<file path="config.mk">
export PLATFORM = asap7
export DESIGN_NAME = imem_loader_flat
export DESIGN_NICKNAME = d
export VERILOG_FILES = /design/src/rtl/imem_loader_if.sv /design/src/rtl/imem_loader.sv /design/src/flat_wrapper.sv
export SDC_FILE = /design/constraint.sdc
export NUM_CORES = 1
export LEC_CHECK = 0
export BUFFER_PORTS_ARGS = -buffer_cell BUFx4_ASAP7_75t_R
export CAP_MARGIN = 20
export CORE_ASPECT_RATIO = 0.9
export CORE_MARGIN = 0.75
export CORE_UTILIZATION = 65
export CORNER = BC
export CTS_BUF_LIST = BUFx4_ASAP7_75t_R BUFx8_ASAP7_75t_R
export CTS_CLUSTER_SIZE = 10
export DETAILED_ROUTE_END_ITERATION = 6
export GPL_ROUTABILITY_DRIVEN = 0
export HOLD_SLACK_MARGIN = 10.0
export PLACE_DENSITY = 0.94
export SYNTH_ARGS = -nofsm -noshare
export SYNTH_HDL_FRONTEND = slang
export SYNTH_SLANG_ARGS = --single-unit
</file>
<file path="constraint.sdc">
# times in ps, capacitances in fF
create_clock -name clk -period 620 [get_ports clk]
set_input_delay 62 -clock clk [delete_from_list [all_inputs] [get_ports clk]]
set_output_delay 62 -clock clk [all_outputs]
set_load 1 [all_outputs]
</file>
<file path="src/rtl/imem_loader_if.sv">
// Byte-stream receive handshake and instruction RAM write port for imem_loader.
// master: loader side; slave: the RX front-end / RAM side.
interface imem_loader_if #(
  parameter int unsigned N  = 32,
  parameter int unsigned AW = 7
);
  logic [7:0]    rx_data;
  logic          rx_valid;
  logic          rx_ready;
  logic          we;
  logic [AW-1:0] waddr;
  logic [N-1:0]  wdata;

  modport master (
    input  rx_data,
    input  rx_valid,
    output rx_ready,
    output we,
    output waddr,
    output wdata
  );

  modport slave (
    output rx_data,
    output rx_valid,
    input  rx_ready,
    input  we,
    input  waddr,
    input  wdata
  );
endinterface

</file>
<file path="src/rtl/imem_loader.sv">
// Assembles a framed byte stream into N-bit words, writes them to instruction RAM and holds
// the CPU in reset while loading. Define IMEM_LOADER_CHECKSUM_EN to require a trailing XOR byte.
module imem_loader #(
  parameter int unsigned N          = 32,
  parameter int unsigned AW         = 7,
  parameter logic [7:0]  START_BYTE = 8'hA5
) (
  input  logic          clk,
  input  logic          reset,
  imem_loader_if.master bus,
  output logic          cpu_reset,
  output logic          busy,
  output logic          done,
  output logic          error,
  output logic [AW:0]   words_loaded
);

  localparam int unsigned Bpw      = N / 8;
  localparam int unsigned BiW      = (Bpw > 1) ? $clog2(Bpw) : 1;
  localparam int unsigned MaxWords = 1 << AW;

  typedef enum logic [2:0] {StIdle, StCount, StData, StCheck, StDone, StErr} state_e;

  state_e        state_q, state_d;
  logic          rx_ready_q, rx_ready_d;
  logic          we_q, we_d;
  logic [AW-1:0] waddr_q, waddr_d;
  logic [N-1:0]  wdata_q, wdata_d;
  logic          cpu_reset_q, cpu_reset_d;
  logic          busy_q, busy_d;
  logic          done_q, done_d;
  logic          error_q, error_d;
  logic [AW:0]   words_loaded_q, words_loaded_d;
  logic [AW:0]   target_q, target_d;
  logic [BiW-1:0] byte_idx_q, byte_idx_d;
  logic [N-1:0]  asm_q, asm_d;
`ifdef IMEM_LOADER_CHECKSUM_EN
  logic [7:0]    chk_q, chk_d;
`endif
  logic          accept;

  always_comb begin
    state_d        = state_q;
    rx_ready_d     = 1'b1;
    we_d           = 1'b0;
    waddr_d        = waddr_q;
    wdata_d        = wdata_q;
    cpu_reset_d    = cpu_reset_q;
    busy_d         = busy_q;
    done_d         = 1'b0;
    error_d        = error_q;
    words_loaded_d = words_loaded_q;
    target_d       = target_q;
    byte_idx_d     = byte_idx_q;
    asm_d          = asm_q;
`ifdef IMEM_LOADER_CHECKSUM_EN
    chk_d          = chk_q;
`endif
    accept         = bus.rx_valid && rx_ready_q;

    unique case (state_q)
      StIdle: begin
        if (accept && (bus.rx_data == START_BYTE)) begin
          state_d        = StCount;
          busy_d         = 1'b1;
          cpu_reset_d    = 1'b1;
          error_d        = 1'b0;
          words_loaded_d = '0;
          byte_idx_d     = '0;
`ifdef IMEM_LOADER_CHECKSUM_EN
          chk_d          = '0;
`endif
        end
      end
      StCount: begin
        if (accept) begin
          if ((bus.rx_data != 8'd0) && (32'(bus.rx_data) <= MaxWords)) begin
            target_d = (AW+1)'(bus.rx_data);
            state_d  = StData;
          end else begin
            state_d    = StErr;
            rx_ready_d = 1'b0;
            busy_d     = 1'b0;
            error_d    = 1'b1;
          end
        end
      end
      StData: begin
        if (accept) begin
          asm_d[8*byte_idx_q +: 8] = bus.rx_data;
`ifdef IMEM_LOADER_CHECKSUM_EN
          chk_d = chk_q ^ bus.rx_data;
`endif
          if (byte_idx_q == BiW'(Bpw - 1)) begin
            // Word complete: registered write lands the cycle after the last byte.
            byte_idx_d     = '0;
            we_d           = 1'b1;
            waddr_d        = words_loaded_q[AW-1:0];
            wdata_d        = asm_d;
            words_loaded_d = words_loaded_q + (AW+1)'(1);
            if (words_loaded_d == target_q) begin
`ifdef IMEM_LOADER_CHECKSUM_EN
              state_d = StCheck;
`else
              state_d     = StDone;
              rx_ready_d  = 1'b0;
              busy_d      = 1'b0;
              cpu_reset_d = 1'b0;
              done_d      = 1'b1;
`endif
            end
          end else begin
            byte_idx_d = byte_idx_q + BiW'(1);
          end
        end
      end
`ifdef IMEM_LOADER_CHECKSUM_EN
      StCheck: begin
        if (accept) begin
          rx_ready_d = 1'b0;
          busy_d     = 1'b0;
          if (bus.rx_data == chk_q) begin
            state_d     = StDone;
            cpu_reset_d = 1'b0;
            done_d      = 1'b1;
          end else begin
            state_d = StErr;
            error_d = 1'b1;
          end
        end
      end
`endif
      StDone:  state_d = StIdle;
      StErr:   state_d = StIdle;
      default: state_d = StIdle;
    endcase
  end

  always_ff @(posedge clk or posedge reset) begin
    if (reset) begin
      state_q        <= StIdle;
      rx_ready_q     <= 1'b1;
      we_q           <= 1'b0;
      waddr_q        <= '0;
      wdata_q        <= '0;
      cpu_reset_q    <= 1'b1;
      busy_q         <= 1'b0;
      done_q         <= 1'b0;
      error_q        <= 1'b0;
      words_loaded_q <= '0;
      target_q       <= '0;
      byte_idx_q     <= '0;
      asm_q          <= '0;
`ifdef IMEM_LOADER_CHECKSUM_EN
      chk_q          <= '0;
`endif
    end else begin
      state_q        <= state_d;
      rx_ready_q     <= rx_ready_d;
      we_q           <= we_d;
      waddr_q        <= waddr_d;
      wdata_q        <= wdata_d;
      cpu_reset_q    <= cpu_reset_d;
      busy_q         <= busy_d;
      done_q         <= done_d;
      error_q        <= error_d;
      words_loaded_q <= words_loaded_d;
      target_q       <= target_d;
      byte_idx_q     <= byte_idx_d;
      asm_q          <= asm_d;
`ifdef IMEM_LOADER_CHECKSUM_EN
      chk_q          <= chk_d;
`endif
    end
  end

  assign bus.rx_ready  = rx_ready_q;
  assign bus.we        = we_q;
  assign bus.waddr     = waddr_q;
  assign bus.wdata     = wdata_q;
  assign cpu_reset     = cpu_reset_q;
  assign busy          = busy_q;
  assign done          = done_q;
  assign error         = error_q;
  assign words_loaded  = words_loaded_q;

endmodule

</file>
<file path="src/flat_wrapper.sv">
// flat-port wrapper written by rule: the top's interface ports become plain ports
module imem_loader_flat 
#(
  parameter int unsigned N          = 32,
  parameter int unsigned AW         = 7,
  parameter logic [7:0]  START_BYTE = 8'hA5
)
  (clk, reset, cpu_reset, busy, done, error, words_loaded, bus_rx_data, bus_rx_valid, bus_rx_ready, bus_we, bus_waddr, bus_wdata);
  imem_loader_if #(.N(N), .AW(AW)) bus_i ();
  input  logic clk;
  input  logic reset;
  output logic cpu_reset;
  output logic busy;
  output logic done;
  output logic error;
  output logic [AW:0] words_loaded;
  input wire logic [$bits(bus_i.rx_data)-1:0] bus_rx_data;
  input wire logic [$bits(bus_i.rx_valid)-1:0] bus_rx_valid;
  output wire logic [$bits(bus_i.rx_ready)-1:0] bus_rx_ready;
  output wire logic [$bits(bus_i.we)-1:0] bus_we;
  output wire logic [$bits(bus_i.waddr)-1:0] bus_waddr;
  output wire logic [$bits(bus_i.wdata)-1:0] bus_wdata;
  assign bus_i.rx_data = bus_rx_data;
  assign bus_i.rx_valid = bus_rx_valid;
  assign bus_rx_ready = bus_i.rx_ready;
  assign bus_we = bus_i.we;
  assign bus_waddr = bus_i.waddr;
  assign bus_wdata = bus_i.wdata;
  imem_loader #(.N(N), .AW(AW), .START_BYTE(START_BYTE)) u_core (.clk(clk), .reset(reset), .bus(bus_i), .cpu_reset(cpu_reset), .busy(busy), .done(done), .error(error), .words_loaded(words_loaded));
endmodule
</file>
## After elaboration in Yosys (flattened, before gate mapping)

Index checks and enable logic that the tools add are counted.

| storage, ports and cells | value |
|---|---|
| register bits | 98 |
| latch bits | 0 |
| RAM bits | 0 |
| memory bits (read-only) | 0 |
| bits of input ports | 11 |
| output and inout bits | 53 |
| word-level logic and storage cells | 88 |
| memories | 0 |

| cells by class | value |
|---|---|
| add/sub/neg operators | 3 |
| multiply operators | 0 |
| div/mod/pow operators | 0 |
| $lt $le $gt $ge | 1 |
| equality and inequality tests | 11 |
| shift operators | 2 |
| multiplexer cells | 41 |
| bitwise logic cells | 0 |
| reductions and logical operators | 17 |

Operator list:

| operator | count |
|---|---|
| 5-bit negator with 34-bit output | 1 |
| 8-bit by 34-bit variable shift with 32-bit output (first input constant) | 1 |
| 8-bit by 34-bit variable part select with 32-bit output | 1 |
| 32-bit bitwise mux | 1 |
| 8-bit 2-to-1 mux | 3 |
| 1-bit 2-to-1 mux | 21 |
| 3-bit 2-to-1 mux | 6 |
| 8-bit one-hot mux with 2 select lines | 1 |
| 2-bit by 1-bit != test with 1-bit output (second input constant) | 5 |
| 5-bit AND reduction | 2 |
| 3-bit one-hot mux with 3 select lines | 1 |
| 3-bit AND reduction | 3 |
| 8-bit by 1-bit adder with 8-bit output (second input constant) | 1 |
| 8-bit equality test | 1 |
| 8-bit equality test (second input constant) | 1 |
| 8-bit <= comparator (second input constant) | 1 |
| 4-bit AND reduction | 2 |
| 8-bit nonzero test | 1 |
| 7-bit AND reduction | 1 |
| 2-bit 2-to-1 mux | 3 |
| 1-bit one-hot mux with 2 select lines | 3 |
| 2-bit one-hot mux with 2 select lines | 1 |
| 2-bit nonzero test | 2 |
| 3-bit by 1-bit equality test with 1-bit output (second input constant) | 1 |
| other kinds (9) | 11 |

## Depth between registers and ports, before layout

Gate-level depths: netlist of the first run.

| depth | value |
|---|---|
| depth after elaboration | 6 |
| gate-level depth with buffers | 8 |
| mapped depth without buffers | 6 |

## Worst setup path after synthesis of the first run

OpenSTA, ideal clock, no wires.

| path | value |
|---|---|
| path type | input to register |
| start | input bus_rx_data[5] |
| end | register u_core.target_q[7] |
| library setup time | 14.7 ps |
| arrival time | 214.6 ps |
| path slack | 390.8 ps |
| cell stages on the path | 7 |
| cells stage by stage | BUFx2 OR3x1 OR3x1 AND3x1 NAND2x1 BUFx3 OA21x2 |

| between the ends | value |
|---|---|
| word-level cells in the longest chain between the ends | 3 |
| elaborated cells on any way between the ends | 4 |
| classes of those cells | 1 x order compare; 3 x reduce/logical |

RTL lines:

| what | RTL line | source |
|---|---|---|
| start, declared | flat_wrapper.sv:17 | `input wire logic [$bits(bus_i.rx_data)-1:0] bus_rx_data;` |
| 8-bit <= comparator / 8-bit nonzero test (equally long branches) | imem_loader.sv:77 | `if ((bus.rx_data != 8'd0) && (32'(bus.rx_data) <= MaxWords)) begin` |
| 1-bit logical AND (*) | imem_loader.sv:77 |  |
| 3-bit AND reduction (no source line) (*) | n/a |  |
| end signal, assigned | imem_loader.sv:168 | `target_q <= target_d;` |
| end, declared | imem_loader.sv:34 | `logic [AW:0] target_q, target_d;` |

Every way passes the cells marked *; elsewhere a longest branch is shown, timed or not.
A chain may end at the register's enable or synchronous reset.

## Worst setup path after layout of the first run

| path | value |
|---|---|
| start | register u_core.state_q[0] |
| end | register u_core.done_q (netlist: u_core.done) |

| between the ends | value |
|---|---|
| word-level cells in the longest chain between the ends | 2 |

RTL lines:

| what | RTL line | source |
|---|---|---|
| start, declared | imem_loader.sv:24 | `state_e state_q, state_d;` |
| start signal, assigned | imem_loader.sv:141 | `state_q <= StIdle;` |
| start signal, assigned | imem_loader.sv:158 | `state_q <= state_d;` |
| 3-bit by 2-bit equality test with 1-bit output | imem_loader.sv:61 | `unique case (state_q)` |
| 1-bit 2-to-1 mux | imem_loader.sv:61 |  |
| via u_core.done_d | imem_loader.sv:31 | `logic done_q, done_d;` |
| end signal, assigned | imem_loader.sv:165 | `done_q <= done_d;` |
| end, declared | imem_loader.sv:31 |  |

The timed path passes the listed nets, and every way through them passes these cells.

==> results.json, run 1 <==
{
  "finalMaxSlewViolations": 0,
  "synth_cell_types": 40,
  "ir_drop_mv": 5.69,
  "yosysSeqAreaShare_pct": 51.5,
  "netlist_area_sq_um": 66.3,
  "core_area_sq_um": 100,
  "cts_made_buffers": 9,
  "vias": 4365,
  "wl_microns": 1140,
  "synth-seq-cells": 90,
  "required_ps": 656,
  "place_ws_ps": 324,
  "tightestPinTransition_ps": 225,
  "clockRootBuffer": "BUFx4",
  "grt_pass1_wl_microns": 1900,
  "clk_pin_slew_ps": 23,
  "rr_worst_depth": 5,
  "die_h_microns": 11.1,
  "worst_slack_ps": 309,
  "whs_ps": 28.2,
  "syn_inst": 450,
  "via_per_inst": 6.60,
  "wl_m2_microns": 383,
  "holdBufCountCts": 0,
  "drive_above_1_share_pct": 32.0,
  "maxCapViolations": 0,
  "finalCritPeriodShare_pct": 50.2,
  "arrival_ps": 347,
  "fin_skew_ps": 3.71,
  "grt_use_total_pct": 10.7,
  "dpl_cell_area_sq_um": 76.5,
  "outcome": "complete, no violations",
  "layout_common_cells": "DFFASRHQNx1 (90), TIEHIx1 (90), OA21x2 (75)",
  "cts_setup_buffers": 0,
  "die-area_sq_um": 135,
  "post-route-util_pct": 78.7,
  "grt_max_degree": 68,
  "rows": 35,
  "dp_hpwl_microns": 819,
  "dp.cells": 645,
  "syn2layout_area_growth_pct": 18.8,
  "ant_nets": 0,
  "relSlewSlack_pct": 29.7,
  "fin_tns_setup_ps": 0,
  "dr.pass1.iters": 4,
  "ys_warn_count": 1,
  "crit_type": "flip-flop to flip-flop",
  "cts_tree": "built",
  "ios": 64,
  "nFillCells": 450,
  "fin_crit_ps": 311,
  "num_antenna_cells": 0,
  "grt_overflow_total": 0,
  "rsz0062_at_grt": "no",
  "m4_length_microns": 144,
  "fmax_mhz": 3210,
  "hold_viol_final": 0,
  "die_w_microns": 12.1,
  "worstSetupEndpointType": "flip-flop",
  "clock_latency_ps": 49,
  "p_leak_nw": 40.4,
  "dr_wl_m3_microns": 582,
  "grt_pass1_vias": 4044,
  "clk_path_buf_depth": 2,
  "clock_sinks": 90,
  "drc_errors": 0,
  "cts_resized": 0,
  "powerDensity_nw_per_um2": 13300,
  "worstPathMaxFanout": 61,
  "hp-class": "input pin to asynchronous set/reset pin",
  "finalPower_mw": 1.05,
  "stdcell_area_sq_um": 78.7,
  "routedWlPerCell_microns": 1.73,
  "finalNonFillerCells": 661,
  "h-tree-depth": 3,
  "nets": 597,
  "setup_viol": 0,
  "port_buffers": 63,
  "startpoint_type": "flip-flop",
  "drt-initial-drc-count": 94,
  "start_util_pct": 66.3,
  "avgSynthCellArea_sq_um": 0.147
}
## path summary, 6_finish.rpt
path,from,to,slack [ps]
worst max-delay path,u_core.state_q[0]$_DFFE_PP0P_,u_core.done$_DFF_PP0_,309
worst min-delay path,reset,u_core.bus.waddr[2]$_DFFE_PP0P_,28
worst max register to register,u_core.state_q[0]$_DFFE_PP0P_,u_core.done$_DFF_PP0_,309
worst min register to register,u_core.byte_idx_q[1]$_DFFE_PP0P_,u_core.byte_idx_q[1]$_DFFE_PP0P_,44
max in group asynchronous,reset,u_core.asm_q[0]$_DFFE_PP0P_,479
min in group clk,bus_rx_data[1],u_core.asm_q[9]$_DFFE_PP0P_,35
## cells in the mapped netlist
master | instances | area [sq um]
OR3x1 | 16 | 1.40
OR5x1 | 3 | 0.350
NOR3x1 | 2 | 0.321
AND4x1 | 1 | 0.102
OR2x2 | 4 | 0.350
TIEHIx1 | 1 | 0.0437
AND5x2 | 1 | 0.292
AND4x2 | 1 | 0.117
OR4x1 | 2 | 0.204
AO22x1 | 3 | 0.394
OA211x2 | 1 | 0.117
AOI211x1 | 1 | 0.175
DFFASRHQNx1 | 90 | 34.1
OR3x4 | 1 | 0.131
OA21x2 | 75 | 7.65
BUFx2 | 20 | 1.46
XNOR2x1 | 1 | 0.175
OAI22x1 | 1 | 0.146
OR2x4 | 1 | 0.117
AO21x1 | 19 | 1.66
XOR2x2 | 1 | 0.160
OR3x2 | 1 | 0.102
NAND2x2 | 1 | 0.146
BUFx3 | 6 | 0.525
NOR2x1 | 11 | 0.962
BUFx6f | 2 | 0.292
INVx1 | 66 | 2.89
AND3x1 | 10 | 0.875
AOI221x1 | 1 | 0.204
NOR2x2 | 1 | 0.146
AND2x4 | 1 | 0.146
AOI21x1 | 4 | 0.467
OAI21x1 | 11 | 1.28
XNOR2x2 | 8 | 1.28
AO32x1 | 2 | 0.233
OA31x2 | 1 | 0.219
AND2x2 | 8 | 0.700
AO21x2 | 1 | 0.102
NAND2x1 | 69 | 6.04
XOR2x1 | 1 | 0.175
## layout make-up
type / instances / area (sq um) / area share (%)
sequential: 90 / 34.1 / 43.3
inverter: 66 / 2.90 / 3.69
clock buffer: 9 / 0.919 / 1.17
clock inverter: 7 / 1.33 / 1.69
timing repair buffer: 64 / 6.52 / 8.28
tie: 90 / 3.94 / 5.00
tap: 70 / 2.04 / 2.59
multi-input combinational: 265 / 27.0 / 34.2
## layer usage
metal  part of all wire (%)  GRT usage (%)
M7                        0              0
M5                      3.0           2.72
M4                       13           3.31
M2                       33           25.4
M6                        0              0
M3                       51           21.6
## power breakdown
part	switching, mW	internal [mW]
Sequential	0.0752	0.348
Clock	0.0852	0.0441
Combinational	0.209	0.284
Total	0.370	0.676
## state kept, by name, summed over array words and instances (netlist names)
register,cells
u_core.asm_q,24
u_core.bus.rx_ready,1
u_core.bus.waddr,7
u_core.bus.wdata,32
u_core.bus.we,1
u_core.busy,1
u_core.byte_idx_q,2
u_core.cpu_reset,1
u_core.done,1
u_core.error,1
u_core.state_q,3
u_core.target_q,8
u_core.words_loaded,8
## critical path: stages, from the launching register on
cell and delay, ps:
DFFASRHQNx1 56, NAND2x2 20, NOR2x1 28, AND2x2 21, AND3x2 82, AND4x2 53
## kinds of logic after synthesis
family	Yosys count	share of synthesized area [%]
simple gates	134	18.9
compound gates	120	19.1
buf+inv	94	7.79
flops	90	51.5
xor+xnor	11	2.71
other cells	1	0.0660
Power figures use the tool's default switching activity.
==> inputs of run 2 (changes only) <==
Settings changed: CORE_UTILIZATION 65 to 60, PLACE_DENSITY 0.94 to 0.88.
Clock period 620 ps to 312 ps, I/O delays scaled along.
==> results.json, run 2 (same netlist as run 1, synthesis figures left out) <==
{
  "outcome": "complete, no violations",
  "crit_type": "flip-flop to flip-flop",
  "post-route-util_pct": 73.6,
  "dpl_cell_area_sq_um": 76.9,
  "finalNonFillerCells": 674,
  "die_w_microns": 12.6,
  "start_util_pct": 61.6,
  "grt_overflow_total": 0,
  "fin_skew_ps": 3.56,
  "required_ps": 347,
  "stdcell_area_sq_um": 79.1,
  "routedWlPerCell_microns": 1.74,
  "grt_pass1_vias": 4029,
  "largest_reg_flops": 32,
  "drive_above_1_share_pct": 33.2,
  "finalPower_mw": 2.06,
  "num_antenna_cells": 0,
  "clk_pin_slew_ps": 21,
  "dr.pass1.iters": 4,
  "syn2layout_area_growth_pct": 19.4,
  "rows": 36,
  "finalCritPeriodShare_pct": 85.6,
  "regArea_sq_um": 34.1,
  "multi_input_area_sq_um": 27.0,
  "relSlewSlack_pct": 55.7,
  "cts_tree": "built",
  "arrival_ps": 302,
  "fmax_mhz": 3740,
  "cts_made_buffers": 9,
  "rsz0062_at_grt": "no",
  "grt_max_degree": 34,
  "cts_setup_buffers": 0,
  "drc_errors": 0,
  "dp.cells": 650,
  "core_area_sq_um": 108,
  "ios": 64,
  "port_buffers": 63,
  "fin_crit_ps": 267,
  "finalMaxSlewViolations": 0,
  "die_h_microns": 11.5,
  "die-area_sq_um": 144,
  "startpoint_type": "flip-flop",
  "drt-initial-drc-count": 71,
  "h-tree-depth": 3,
  "fin_tns_setup_ps": 0,
  "hp-class": "input pin to asynchronous set/reset pin",
  "wl_microns": 1170,
  "path_cells": "NAND2x2 > NOR2x1 > AND2x2 > AND3x2 > BUFx6f > NAND2x1 > OA21x2",
  "cp_slowest_stage_delay_ps": 56,
  "p_leak_nw": 41.0,
  "vias": 4396,
  "nFillCells": 507,
  "place_ws_ps": 54.2,
  "tightestPinTransition_ps": 142,
  "ir_drop_mv": 13.7,
  "setup_viol": 0,
  "ant_nets": 0,
  "hold_viol_final": 0,
  "worstSetupEndpointType": "flip-flop",
  "worst_path_max_delay_cell": "DFFASRHQNx1",
  "layout_common_cells": "DFFASRHQNx1 (90), TIEHIx1 (90), OA21x2 (75)",
  "dp_hpwl_microns": 854,
  "clockRootBuffer": "BUFx4",
  "worst_slack_ps": 44.8,
  "whs_ps": 15.2,
  "grt_use_total_pct": 10.1,
  "worstPathMaxFanout": 28,
  "maxCapViolations": 0,
  "nets": 609,
  "clk_path_buf_depth": 2,
  "clock_sinks": 90,
  "powerDensity_nw_per_um2": 26000,
  "clock_latency_ps": 48,
  "grt_pass1_wl_microns": 1920,
  "via_per_inst": 6.52
}
run 2: changes by cell type in the layout (fill, tap and decap cells not counted):
cell	change
BUFx2	+9
BUFx3	+2
INVx3	+2
BUFx6f	+1
CKINVDCx5p33	-1
CKINVDCx6p67	-1
INVx4	-1
run 2: layer usage:
| metal | GRT usage [%] | up-vias | wire length [microns] | part of all wire, % |
|---|---|---|---|---|
| M1 | - | 1642 | - | - |
| M2 | 22.8 | 2409 | 406 | 35 |
| M3 | 21.5 | 302 | 600 | 51 |
| M4 | 2.74 | 43 | 134 | 11 |
| M5 | 2.23 | 0 | 33 | 2.8 |
| M6 | 0 | 0 | 0 | 0 |
| M7 | 0 | - | 0 | 0 |
run 2: cell type report:
| type | count | area share, % |
|---|---|---|
| tap | 72 | 2.65 |
| clock inverter | 6 | 0.903 |
| tie | 90 | 4.97 |
| clock buffer | 9 | 1.16 |
| sequential | 90 | 43.1 |
| timing repair buffer | 76 | 9.47 |
| inverter | 66 | 3.67 |
| multi-input combinational | 265 | 34.1 |
run 2: report_power, final:
part | switching [mW] | internal (mW) | leakage (nW)
clock | 0.155 | 0.0816 | 1.06
combinational | 0.418 | 0.566 | 29.0
sequential | 0.148 | 0.691 | 10.9
total | 0.721 | 1.34 | 41.0
run 2: repair_timing:
action                                  4_1_cts  5_1_grt
endpoints found under the setup margin        0        0
gates resized for setup                       0        0
hold endpoints to repair                     64        0
hold buffers                                  9        0
run 2: path summary, 6_finish.rpt:
path / from / end / slack (ps) / cells past startpoint
hold / removal: reset / u_core.bus.waddr[5]$_DFFE_PP0P_ / 15 / 3
setup / recovery: u_core.state_q[2]$_DFFE_PP0P_ / u_core.bus.wdata[19]$_DFFE_PP0P_ / 45 / 7
setup reg to reg: u_core.state_q[2]$_DFFE_PP0P_ / u_core.bus.wdata[19]$_DFFE_PP0P_ / 45 / 7
min in group clk: bus_rx_data[4] / u_core.bus.wdata[28]$_DFFE_PP0P_ / 17 / 3
hold reg to reg: u_core.byte_idx_q[1]$_DFFE_PP0P_ / u_core.byte_idx_q[1]$_DFFE_PP0P_ / 43 / 1
max in group asynchronous: reset / u_core.asm_q[9]$_DFFE_PP0P_ / 217 / 4
run 2: worst max-delay path, delay by kind of cell, from the launching register on:
| kind | cells | cell delay [ps] |
|---|---|---|
| AOI/OAI and AO/OA | 1 | 16 |
| DFF | 1 | 56 |
| buffers and inverters | 1 | 36 |
| and+or+nand+nor | 5 | 135 |
